**src/rtl/rom_access_arbiter.sv**
```systemverilog
// rom_access_arbiter
// Shares rom_C, rom_Occ and rom_read_and_D between two fetch stages.
// One requester is granted per cycle (round-robin on ties). The winner's
// ROM enables and addresses are registered straight onto the ROM ports.
// A tag pipeline follows each read through the ROM and raises the owner's
// rvalid in the cycle the ROM output data is valid.
module rom_access_arbiter #(
  parameter int ROM_LAT = 1
) (
  input  logic        clk,
  input  logic        rst_n,
  input  logic        en,
  // requester 0
  input  logic        req0,
  input  logic        ce_C_0,
  input  logic        ce_Occ_0,
  input  logic        ce_D_0,
  input  logic [1:0]  addr_C_0,
  input  logic [7:0]  addr1_Occ_0,
  input  logic [7:0]  addr2_Occ_0,
  input  logic [7:0]  addr_D_0,
  // requester 1
  input  logic        req1,
  input  logic        ce_C_1,
  input  logic        ce_Occ_1,
  input  logic        ce_D_1,
  input  logic [1:0]  addr_C_1,
  input  logic [7:0]  addr1_Occ_1,
  input  logic [7:0]  addr2_Occ_1,
  input  logic [7:0]  addr_D_1,
  // grant / read-valid handshake
  output logic        gnt0,
  output logic        gnt1,
  output logic        rvalid0,
  output logic        rvalid1,
  // shared read data
  output logic [7:0]  d_i,
  output logic [1:0]  read_i,
  output logic [31:0] data_1,
  output logic [31:0] data_2,
  output logic [7:0]  data,
  // ROM side
  output logic        ce_rom_C,
  output logic        ce_rom_Occ,
  output logic        ce_rom_read_and_D,
  output logic [1:0]  addr_rom_C,
  output logic [7:0]  addr1_rom_Occ,
  output logic [7:0]  addr2_rom_Occ,
  output logic [7:0]  addr_rom_read_and_D,
  input  logic [7:0]  d_i_rom,
  input  logic [1:0]  read_i_rom,
  input  logic [31:0] data_1_rom,
  input  logic [31:0] data_2_rom,
  input  logic [7:0]  data_rom,
  output logic        busy
);

  // Requester id of the most recent grant; 1 after reset so that
  // requester 0 wins the first tie.
  logic last_winner;
  logic elig0, elig1;
  logic win0, win1;

  // Tag pipeline. Stage 0 lines up with the registered ROM ce/address
  // (the cycle the ROM samples them); stage ROM_LAT lines up with the ROM
  // output data. Hence ROM_LAT+1 entries.
  logic tag_vld_p [0:ROM_LAT];
  logic tag_id_p  [0:ROM_LAT];

  // Arbitration: a request still high during its own grant cycle has
  // already been served and only competes again from the next cycle.
  always_comb begin
    elig0 = req0 & ~gnt0;
    elig1 = req1 & ~gnt1;
    win0  = 1'b0;
    win1  = 1'b0;
    if (en) begin
      if (elig0 && elig1) begin
        win0 = last_winner;
        win1 = ~last_winner;
      end else begin
        win0 = elig0;
        win1 = elig1;
      end
    end
  end

  // Grant pulses and round-robin pointer.
  always_ff @(posedge clk) begin
    if (!rst_n) begin
      gnt0        <= 1'b0;
      gnt1        <= 1'b0;
      last_winner <= 1'b1;
    end else begin
      gnt0 <= win0;
      gnt1 <= win1;
      if (win0)
        last_winner <= 1'b0;
      else if (win1)
        last_winner <= 1'b1;
    end
  end

  // ---- stage p0: ROM ce/address registers ----
  // The winner's fields pass through unmodified (a ce of 0 included); with
  // no grant the ROM ports are parked at all-zero.
  always_ff @(posedge clk) begin
    if (!rst_n) begin
      ce_rom_C            <= 1'b0;
      ce_rom_Occ          <= 1'b0;
      ce_rom_read_and_D   <= 1'b0;
      addr_rom_C          <= 2'd0;
      addr1_rom_Occ       <= 8'd0;
      addr2_rom_Occ       <= 8'd0;
      addr_rom_read_and_D <= 8'd0;
    end else if (win0) begin
      ce_rom_C            <= ce_C_0;
      ce_rom_Occ          <= ce_Occ_0;
      ce_rom_read_and_D   <= ce_D_0;
      addr_rom_C          <= addr_C_0;
      addr1_rom_Occ       <= addr1_Occ_0;
      addr2_rom_Occ       <= addr2_Occ_0;
      addr_rom_read_and_D <= addr_D_0;
    end else if (win1) begin
      ce_rom_C            <= ce_C_1;
      ce_rom_Occ          <= ce_Occ_1;
      ce_rom_read_and_D   <= ce_D_1;
      addr_rom_C          <= addr_C_1;
      addr1_rom_Occ       <= addr1_Occ_1;
      addr2_rom_Occ       <= addr2_Occ_1;
      addr_rom_read_and_D <= addr_D_1;
    end else begin
      ce_rom_C            <= 1'b0;
      ce_rom_Occ          <= 1'b0;
      ce_rom_read_and_D   <= 1'b0;
      addr_rom_C          <= 2'd0;
      addr1_rom_Occ       <= 8'd0;
      addr2_rom_Occ       <= 8'd0;
      addr_rom_read_and_D <= 8'd0;
    end
  end

  // ---- stages p1..pROM_LAT: tag shift toward the ROM data output ----
  // Reset clears every tag, so reads in flight at reset never report.
  always_ff @(posedge clk) begin
    if (!rst_n) begin
      for (int i = 0; i <= ROM_LAT; i++) begin
        tag_vld_p[i] <= 1'b0;
        tag_id_p[i]  <= 1'b0;
      end
    end else begin
      tag_vld_p[0] <= win0 | win1;
      tag_id_p[0]  <= win1;
      for (int i = 1; i <= ROM_LAT; i++) begin
        tag_vld_p[i] <= tag_vld_p[i-1];
        tag_id_p[i]  <= tag_id_p[i-1];
      end
    end
  end

  // Busy while any tag is still travelling alongside a ROM read.
  always_comb begin
    busy = 1'b0;
    for (int i = 0; i <= ROM_LAT; i++)
      busy = busy | tag_vld_p[i];
  end

  // Read-valid decode from the last tag stage, aligned with the ROM data.
  assign rvalid0 = tag_vld_p[ROM_LAT] & ~tag_id_p[ROM_LAT];
  assign rvalid1 = tag_vld_p[ROM_LAT] &  tag_id_p[ROM_LAT];

  // Shared read data goes straight from the ROMs to both requesters.
  assign d_i    = d_i_rom;
  assign read_i = read_i_rom;
  assign data_1 = data_1_rom;
  assign data_2 = data_2_rom;
  assign data   = data_rom;

endmodule
```
**config.mk**
```make
export PLATFORM = asap7
export DESIGN_NAME = rom_access_arbiter
export DESIGN_NICKNAME = d
export VERILOG_FILES = /design/src/rtl/rom_access_arbiter.sv
export SDC_FILE = /design/constraint.sdc
export NUM_CORES = 1
export LEC_CHECK = 0
export BUFFER_PORTS_ARGS = -buffer_cell BUFx2_ASAP7_75t_R
export CORE_MARGIN = 3
export CORE_UTILIZATION = 35
export CORNER = BC
export CTS_CLUSTER_SIZE = 40
export DETAILED_ROUTE_END_ITERATION = 7
export PLACE_DENSITY = 0.82
export SETUP_SLACK_MARGIN = 5.0
export SYNTH_ARGS = -nofsm -noshare
export SYNTH_HDL_FRONTEND = slang
export SYNTH_SLANG_ARGS = --single-unit
```
**constraint.sdc**
```tcl
# times in ps, capacitances in fF
create_clock -name clk -period 160 [get_ports clk]
set_input_delay 16 -clock clk [delete_from_list [all_inputs] [get_ports clk]]
set_output_delay 16 -clock clk [all_outputs]
set_load 10 [all_outputs]
```
==> flow_metrics.py, run 1 <==
metrics = {
    "sta": {
        "max_slew_margin_pct": 82.7,
        "fin_crit_sh_pct": 96.2,
        "worst_pin_slew_ps": 55.4,
        "finalMaxSlewViolations": 0,
        "tns_ps": 0,
        "fin_worst_skew_ps": 4.25,
        "hold_viol_final": 0,
        "finalCriticalPeriod_ps": 154,
        "grt_setup_unrepaired": "yes",
        "timing.final.ws_setup_ps": 6.04,
        "max_freq_mhz": 6500,
        "setup_viol": 0,
    },
    "worst_setup_path": {
        "startpoint": "tag_id_p[0][0]",
        "cp.arrival_ps": 185,
        "startpoint_type": "register",
        "regToRegStartpoint": "tag_id_p[0][0]",
        "worstPathMaxFanout": 10,
        "crit_type": "reg -> reg",
        "cp_slowest_cell": "DFFHQNx2",
        "cp-end-kind": "register",
        "required_ps": 191,
        "slowest_delay_ps": 55,
        "worstPathCellList": "NAND3x2, AND3x1, AO22x2",
    },
    "worst_hold_path": {
        "hold_path.startpoint": "addr2_Occ_1[7]",
        "hold_path_class": "in -> reg",
    },
    "floorplanning": {
        "io_pins": 261,
        "start_util_pct": 36.8,
        "die_h_um": 15.1,
        "rows": 32,
        "fp.coreArea_um2": 77.9,
        "dieWidth_um": 15.1,
        "die-area_um2": 227,
    },
    "detailed_routing": {
        "drt-pass1-iter-count": 4,
        "drt_wl_total_um": 948,
        "viasPerCell": 6.23,
        "route.detailed.drc": 0,
        "vias": 2472,
        "final_antenna_net_count": 0,
        "wl_per_cell_um": 2.39,
        "first_iter_violations": 54,
    },
    "cts": {
        "clkLatencyLatePin_ps": 39,
        "clock-sinks": 35,
        "htree_levels": 2,
        "clk_pin_slew_worst_paths_ps": 25,
        "clockBufferDepth": 2,
        "cts_made_buffers": 5,
        "cts_tree": "built",
        "root_buffer": "BUFx2",
    },
    "layout": {
        "nNetsFinal": 477,
        "areaGrowthSynthToFinish_pct": 28.1,
        "drive_above_1_share_pct": 64.9,
        "fillers": 389,
        "final_core_util_pct": 47.2,
        "antennaDiodeCount": 0,
        "mostFrequentLayoutCell": "BUFx2",
        "final_cell_mix": "157 x BUFx2, 34 x INVx1, 34 x DFFHQNx1, 21 x AND3x1",
    },
    "synthesis": {
        "synth.avg_cell_area_um2": 0.113,
        "yosysWarningCount": 1,
        "postSynthCellCount": 254,
        "synth_cell_types": 19,
        "yosysSeqAreaShare_pct": 35.6,
        "synth-seq-cells": 35,
        "ys.flop_type": "DFFHQNx1",
        "synth_area_um2": 28.7,
        "async_reset_ff_share_pct": 0,
        "syn_nets": 399,
    },
    "global_routing": {
        "overflow": 0,
        "grt_pass1_vias": 2339,
        "grt_usage_pct": 4.65,
        "grt_first_pass_wirelength_mm": 1.30,
        "grt_max_degree": 23,
    },
    "pwr": {
        "p_sw_w": 0.000253,
        "p_int_w": 0.000561,
        "switching_share_pct": 31.1,
        "comb_power_share_pct": 29.0,
        "p_leak_nw": 23.1,
        "ir_drop_v": 0.00482,
        "p_per_area_nw_per_um2": 22200,
        "pwr-share-clk_pct": 27.0,
        "p_seq_share_pct": 44.0,
        "power.total_w": 0.000814,
    },
    "job": {
        "max_cap_viol_count": 0,
    },
    "placed_design": {
        "dp_slack_ps": 4.14,
        "dp_hpwl_um": 712,
        "io_buffers": 96,
        "place_congestion": 0.502,
    },
    "status": {
        "status": "finished, final reports clean",
    },
}
-- Yosys cell counts, drive strengths merged (2+ instances only) --
master | number | share of area, %
NAND3 | 2 | 1.6
AO22 | 10 | 5.1
AND2 | 6 | 2.2
NAND2 | 3 | 0.92
AO21 | 21 | 7.4
AND3 | 21 | 6.4
DFFHQN | 35 | 36
BUF | 98 | 26
AND5 | 20 | 8.1
INV | 34 | 5.2
-- sequential cells by signal, summed over array words and instances, names as in the netlist, 2 cells and up --
name / count
addr2_rom_Occ: 8
tag_vld_p: 2
tag_id_p: 2
addr_rom_read_and_D: 8
addr1_rom_Occ: 8
addr_rom_C: 2
-- repair_timing --
| item | in CTS | in global routing |
|---|---|---|
| endpoints found under the setup margin | 6 | 23 |
| hold endpoints to repair | 29 | 11 |
| pin swaps | 0 | 1 |
| cloned | 0 | 1 |
| hold buffers | 47 | 11 |
| setup buffers | 1 | 3 |
| gates resized for setup | 1 | 7 |
-- logic make-up after synthesis --
kind of cell | Yosys count | share of synthesized area [%]
buffers and inverters | 132 | 31.2
DFF | 35 | 35.6
and+or+nand+nor | 54 | 19.9
AOI/OAI and AO/OA | 33 | 13.3
-- final timing paths --
check / endpoint / slack, ps / cells past startpoint
worst min-delay path: addr2_rom_Occ[7] / 2 / 3
worst max register to register: addr2_rom_Occ[7] / 6 / 3
worst max-delay path: addr2_rom_Occ[7] / 6 / 3
worst min register to register: tag_vld_p[0][1] / 48 / 2
-- stage by stage --
step / hold WS [ps] / cells / instance area, um^2
global placement: 30.3 / 326 / 31.1
finish: 2.27 / 397 / 36.7
global route: 0.0467 / 397 / 36.7
CTS: 0.104 / 382 / 35.4
floorplan: 18.5 / 254 / 28.7
detailed placement: 30.5 / 326 / 31.1
-- power groups by stage --
stage	sequential (W)	combinational, W	clock, W
2_1_floorplan	0.000370	0.000324	0
3_3_place_gp	0.000371	0.000198	0
3_5_place_dp	0.000371	0.000199	0
4_1_cts	0.000358	0.000225	0.000222
5_1_grt	0.000359	0.000245	0.000233
6_report	0.000358	0.000236	0.000220
-- critical path: cells and delay by family, from the launching register on --
| family | cells | cell delay, ps |
|---|---|---|
| simple gates | 2 | 68 |
| flops | 1 | 55 |
| compound gates | 1 | 22 |
-- per-layer routing --
layer,global-route usage (%),wire length (um),vias to the layer above
M7,0,0,-
M6,0.876,12,0
M5,3.87,125,46
M4,3.54,153,148
M3,7.64,364,210
M2,7.78,291,1151
M1,-,-,917
-- cell type report --
type / count / area (um^2) / area share [%]
repair buffers: 168 / 12.7 / 34.6
flip-flops and latches: 35 / 10.2 / 27.8
multi-input cells: 88 / 9.67 / 26.3
well taps: 64 / 1.87 / 5.08
inverters: 34 / 1.49 / 4.05
clock buffers: 7 / 0.714 / 1.94
clock inverters: 1 / 0.0729 / 0.198
Note: power is estimated with default switching activity, not from simulation.
==> inputs of run 2 (changes only) <==
- CORE_UTILIZATION: 35 -> 31
- PLACE_DENSITY: 0.82 -> 0.75
==> flow_metrics.py, run 2 (synthesis results as in run 1) <==
metrics = {
    "sta": {
        "hold_viol_final": 0,
        "hold_slack_ps": 2.00,
        "finalMaxSlewViolations": 0,
        "setup_viol": 0,
        "grt_setup_unrepaired": "yes",
        "worst_pin_slew_ps": 70.2,
        "tns_ps": 0,
        "fin_worst_skew_ps": 3.12,
        "finalCriticalPeriod_ps": 151,
        "fin_crit_sh_pct": 94.2,
        "max_freq_mhz": 6630,
        "max_slew_margin_pct": 78.1,
    },
    "placed_design": {
        "place_congestion": 0.491,
        "io_buffers": 96,
        "placed_area_um2": 31.0,
        "dp_hpwl_um": 699,
    },
    "cts": {
        "root_buffer": "BUFx2",
        "clk_pin_slew_worst_paths_ps": 25,
        "htree_levels": 2,
        "clockBufferDepth": 2,
        "cts_made_buffers": 5,
        "cts_tree": "built",
        "clkLatencyLatePin_ps": 38,
        "clock-sinks": 35,
    },
    "worst_setup_path": {
        "cp-end-kind": "output pin",
        "regToRegStartpoint": "gnt0",
        "cp.buffers_inverters": 2,
        "cp.arrival_ps": 135,
        "startpoint": "tag_id_p[0][0]",
        "required_ps": 144,
        "startpoint_type": "register",
        "worstPathCellList": "INVx1, BUFx2",
        "r2r_slack_ps": 10,
        "reg2reg_depth": 4,
        "worstPathMaxFanout": 4,
        "cp.depth": 2,
        "crit_type": "reg -> out",
        "timing.rr.end": "addr2_rom_Occ[0]",
        "slowest_delay_ps": 54,
        "cp_slowest_cell": "DFFHQNx2",
        "critPathCapture": "gnt1",
        "crit_family": "flip-flops",
    },
    "floorplanning": {
        "die_h_um": 15.6,
        "fp.coreArea_um2": 87.7,
        "io_pins": 261,
        "die-area_um2": 244,
        "rows": 34,
        "start_util_pct": 32.7,
        "dieWidth_um": 15.6,
    },
    "layout": {
        "final_area_um2": 36.9,
        "drive_above_1_share_pct": 65.4,
        "fillers": 415,
        "antennaDiodeCount": 0,
        "reg.largest.list": "addr1_rom_Occ x8, addr2_rom_Occ x8, addr_rom_read_and_D x8",
        "mostFrequentLayoutCell": "BUFx2",
        "areaGrowthSynthToFinish_pct": 28.8,
        "final-seq-area_um2": 10.2,
        "multi_input_area_um2": 9.54,
        "nNetsFinal": 479,
        "final_cell_mix": "165 x BUFx2, 34 x INVx1, 34 x DFFHQNx1",
    },
    "detailed_routing": {
        "wl_m4_um": 155,
        "dr_wl_m3_um": 378,
        "first_iter_violations": 48,
        "drt-pass1-iter-count": 4,
        "wl_m2_um": 293,
        "route.detailed.drc": 0,
        "wl_per_cell_um": 2.34,
        "viasPerCell": 6.06,
        "vias": 2442,
        "drt_wl_total_um": 944,
        "final_antenna_net_count": 0,
    },
    "global_routing": {
        "grt_first_pass_wirelength_mm": 1.28,
        "grt_usage_pct": 4.29,
        "grt_pass1_vias": 2259,
        "overflow": 0,
        "grt_max_degree": 23,
    },
    "pwr": {
        "ir_drop_v": 0.00566,
        "p_leak_nw": 22.8,
        "p_per_area_nw_per_um2": 23400,
    },
    "worst_hold_path": {
        "min_path_cells": 3,
        "hold_path_class": "in -> reg",
    },
    "job": {
        "max_cap_viol_count": 0,
    },
    "status": {
        "status": "finished, final reports clean",
    },
}
[run 2: how the worst min path moves through the flow]
stage,startpoint,end,slack (ps)
6_report,addr_D_0[3],addr_rom_read_and_D[3],2
5_1_grt,addr2_Occ_0[4],addr2_rom_Occ[4],0.1
4_1_cts,ce_Occ_1,ce_rom_Occ,0.04
3_5_place_dp,addr1_Occ_0[7],addr1_rom_Occ[7],30
3_3_place_gp,addr_C_0[0],addr_rom_C[0],30
2_1_floorplan,addr1_Occ_0[6],addr1_rom_Occ[6],18
[run 2: layer usage]
layer	share of wire [%]	GRT usage, %
M6	0.64	0.418
M5	12	3.16
M3	40	7.44
M4	16	3.37
M7	0	0
M2	31	7.22
[run 2: power breakdown]
part           internal (W)  total [W]  switching (W)
sequential         0.000351   0.000358     0.00000747
clock              0.000155   0.000272       0.000117
combinational      0.000106   0.000234       0.000128
total              0.000611   0.000864       0.000253
[run 2: cell type report]
cell class | instances | area share [%]
clock buffer | 8 | 2.80
inverter | 34 | 4.03
multi-input combinational | 87 | 25.8
sequential | 35 | 27.7
tap | 68 | 5.37
timing repair buffer | 171 | 34.3
[run 2: worst reg2reg max path, stage by stage, from the launching register on]
cell and delay, ps:
DFFHQNx1 43, BUFx3 17, AO22x2 37, AND3x1 31, AO21x2 15
[run 2: metrics by stage]
stage,std cells,power [W],util [%],worst slack (ps)
after floorplan,254,0.000695,-,15.3
after global placement,329,0.000567,35.4,9.45
after detailed placement,329,0.000569,35.4,7.01
after CTS,387,0.000860,40.7,5.82
after global routing,403,0.000890,42.1,2.69
final,403,0.000864,42.1,9.20
[run 2: timing repair]
item | 4_1_cts | 5_1_grt
hold buffers | 49 | 16
hold endpoints to repair | 30 | 16
setup endpoints to repair | 1 | 16
gates resized for setup | 0 | 3
pin swaps | 0 | 0
setup buffers | 1 | 0
==> inputs of run 3 (changes only) <==
- CORE_UTILIZATION: 31 -> 36
- PLACE_DENSITY: 0.75 -> 0.84
==> flow_metrics.py, run 3 (synthesis results as in run 1) <==
metrics = {
    "worst_setup_path": {
        "cp.arrival_ps": 180,
        "worstPathMaxFanout": 9,
        "regToRegStartpoint": "tag_id_p[0][0]",
        "required_ps": 191,
        "startpoint": "tag_id_p[0][0]",
        "crit_type": "reg -> reg",
        "startpoint_type": "register",
        "cp-end-kind": "register",
    },
    "detailed_routing": {
        "drt-pass1-iter-count": 2,
        "viasPerCell": 6.04,
        "wl_per_cell_um": 2.34,
        "vias": 2447,
        "drt_wl_total_um": 947,
        "first_iter_violations": 22,
        "final_antenna_net_count": 0,
        "route.detailed.drc": 0,
    },
    "pwr": {
        "comb_power_share_pct": 27.4,
        "ir_drop_v": 0.00606,
        "p_per_area_nw_per_um2": 23100,
        "p_leak_nw": 23.2,
        "pwr-share-clk_pct": 31.2,
        "switching_share_pct": 30.0,
        "p_seq_share_pct": 41.4,
        "power.total_w": 0.000864,
        "p_int_w": 0.000605,
        "p_sw_w": 0.000259,
    },
    "cts": {
        "root_buffer": "BUFx2",
        "clkLatencyLatePin_ps": 39,
        "cts_tree": "built",
        "cts_made_buffers": 5,
        "clockBufferDepth": 2,
        "htree_levels": 2,
        "clock-sinks": 35,
        "clk_pin_slew_worst_paths_ps": 27,
    },
    "floorplanning": {
        "fp.coreArea_um2": 76.5,
        "die_h_um": 14.9,
        "dieWidth_um": 14.9,
        "io_pins": 261,
        "rows": 32,
        "start_util_pct": 37.5,
        "die-area_um2": 223,
    },
    "placed_design": {
        "io_buffers": 96,
        "place_congestion": 0.501,
        "dp_hpwl_um": 722,
        "placed_area_um2": 30.9,
    },
    "sta": {
        "fin_worst_skew_ps": 3.21,
        "grt_setup_unrepaired": "yes",
        "tns_ps": 0,
        "finalMaxSlewViolations": 0,
        "max_freq_mhz": 6690,
        "finalCriticalPeriod_ps": 149,
        "fin_crit_sh_pct": 93.4,
        "setup_viol": 0,
        "max_slew_margin_pct": 81.1,
        "worst_pin_slew_ps": 60.5,
        "hold_viol_final": 0,
    },
    "layout": {
        "nNetsFinal": 485,
        "antennaDiodeCount": 0,
        "final_core_util_pct": 48.8,
        "fillers": 370,
        "areaGrowthSynthToFinish_pct": 30.1,
        "reg.largest.list": "addr1_rom_Occ x8, addr2_rom_Occ x8, addr_rom_read_and_D x8",
        "mostFrequentLayoutCell": "BUFx2",
        "drive_above_1_share_pct": 65.7,
        "final_cell_mix": "169 x BUFx2, 34 x INVx1, 34 x DFFHQNx1, 21 x AND3x1",
        "final_area_um2": 37.3,
    },
    "global_routing": {
        "grt_pass1_vias": 2393,
        "grt_first_pass_wirelength_mm": 1.34,
        "grtUsagem4_pct": 3.86,
        "grt_usage_pct": 4.86,
        "grtUsagem3_pct": 8.30,
        "grt_use_m2_pct": 7.59,
        "overflow": 0,
        "gr-max-usage-layer": "M3",
        "grt_max_degree": 23,
    },
    "status": {
        "status": "finished, final reports clean",
    },
    "job": {
        "max_cap_viol_count": 0,
    },
    "worst_hold_path": {
        "hold_path.startpoint": "addr_D_0[5]",
        "hold_path_class": "in -> reg",
    },
}
[run 3: cell count changes in the layout (fill, tap and decap cells not counted), sizes merged]
cell  previous run  this run
INV             34        35
BUF            179       184
[run 3: worst paths after layout]
check	cells after the start	slack (ps)	to
min	3	2	addr_rom_read_and_D[5]
max	4	11	addr_rom_read_and_D[0]
max reg2reg	4	11	addr_rom_read_and_D[0]
min reg2reg	2	47	tag_vld_p[0][1]
[run 3: cell type report]
type	count	area (um^2)	share of cell area [%]
clock inverters	1	0.102	0.273
repair buffers	177	13.2	35.4
multi-input cells	87	9.52	25.5
well taps	64	1.87	5.00
inverters	34	1.49	3.98
clock buffers	7	0.919	2.46
flip-flops and latches	35	10.2	27.4
[run 3: power groups by stage]
stage / clock network, W / registers (W) / logic, W
4_1_cts: 0.000274 / 0.000358 / 0.000232
2_1_floorplan: 0 / 0.000370 / 0.000324
5_1_grt: 0.000282 / 0.000359 / 0.000246
3_5_place_dp: 0 / 0.000371 / 0.000197
3_3_place_gp: 0 / 0.000371 / 0.000196
6_report: 0.000269 / 0.000358 / 0.000237
[run 3: metrics by stage]
step | cells | setup slack, ps | hold WS, ps
6_report | 405 | 10.6 | 2.15
5_1_grt | 405 | 4.13 | 0.380
4_1_cts | 396 | 5.32 | 0.0462
3_5_place_dp | 325 | 7.00 | 30.3
3_3_place_gp | 325 | 9.05 | 30.3
2_1_floorplan | 254 | 15.3 | 18.5
[run 3: critical path, cell delays in order, from the launching register on]
cell and delay (ps):
DFFHQNx2 54, NAND3x2 20, BUFx3 21, AND5x1 31, AO21x2 13
[run 3: routing by layer]
metal	wire, um	vias to the layer above
M1	-	930
M2	265	1121
M3	379	194
M4	162	146
M5	127	56
M6	12	0
M7	0	-
[run 3: what timing repair did]
item                                   in CTS  in global routing
resized for setup                           2                  3
endpoints found under the hold margin      30                  7
setup endpoints to repair                   2                  5
setup buffers                               0                  2
hold buffers                               63                  7
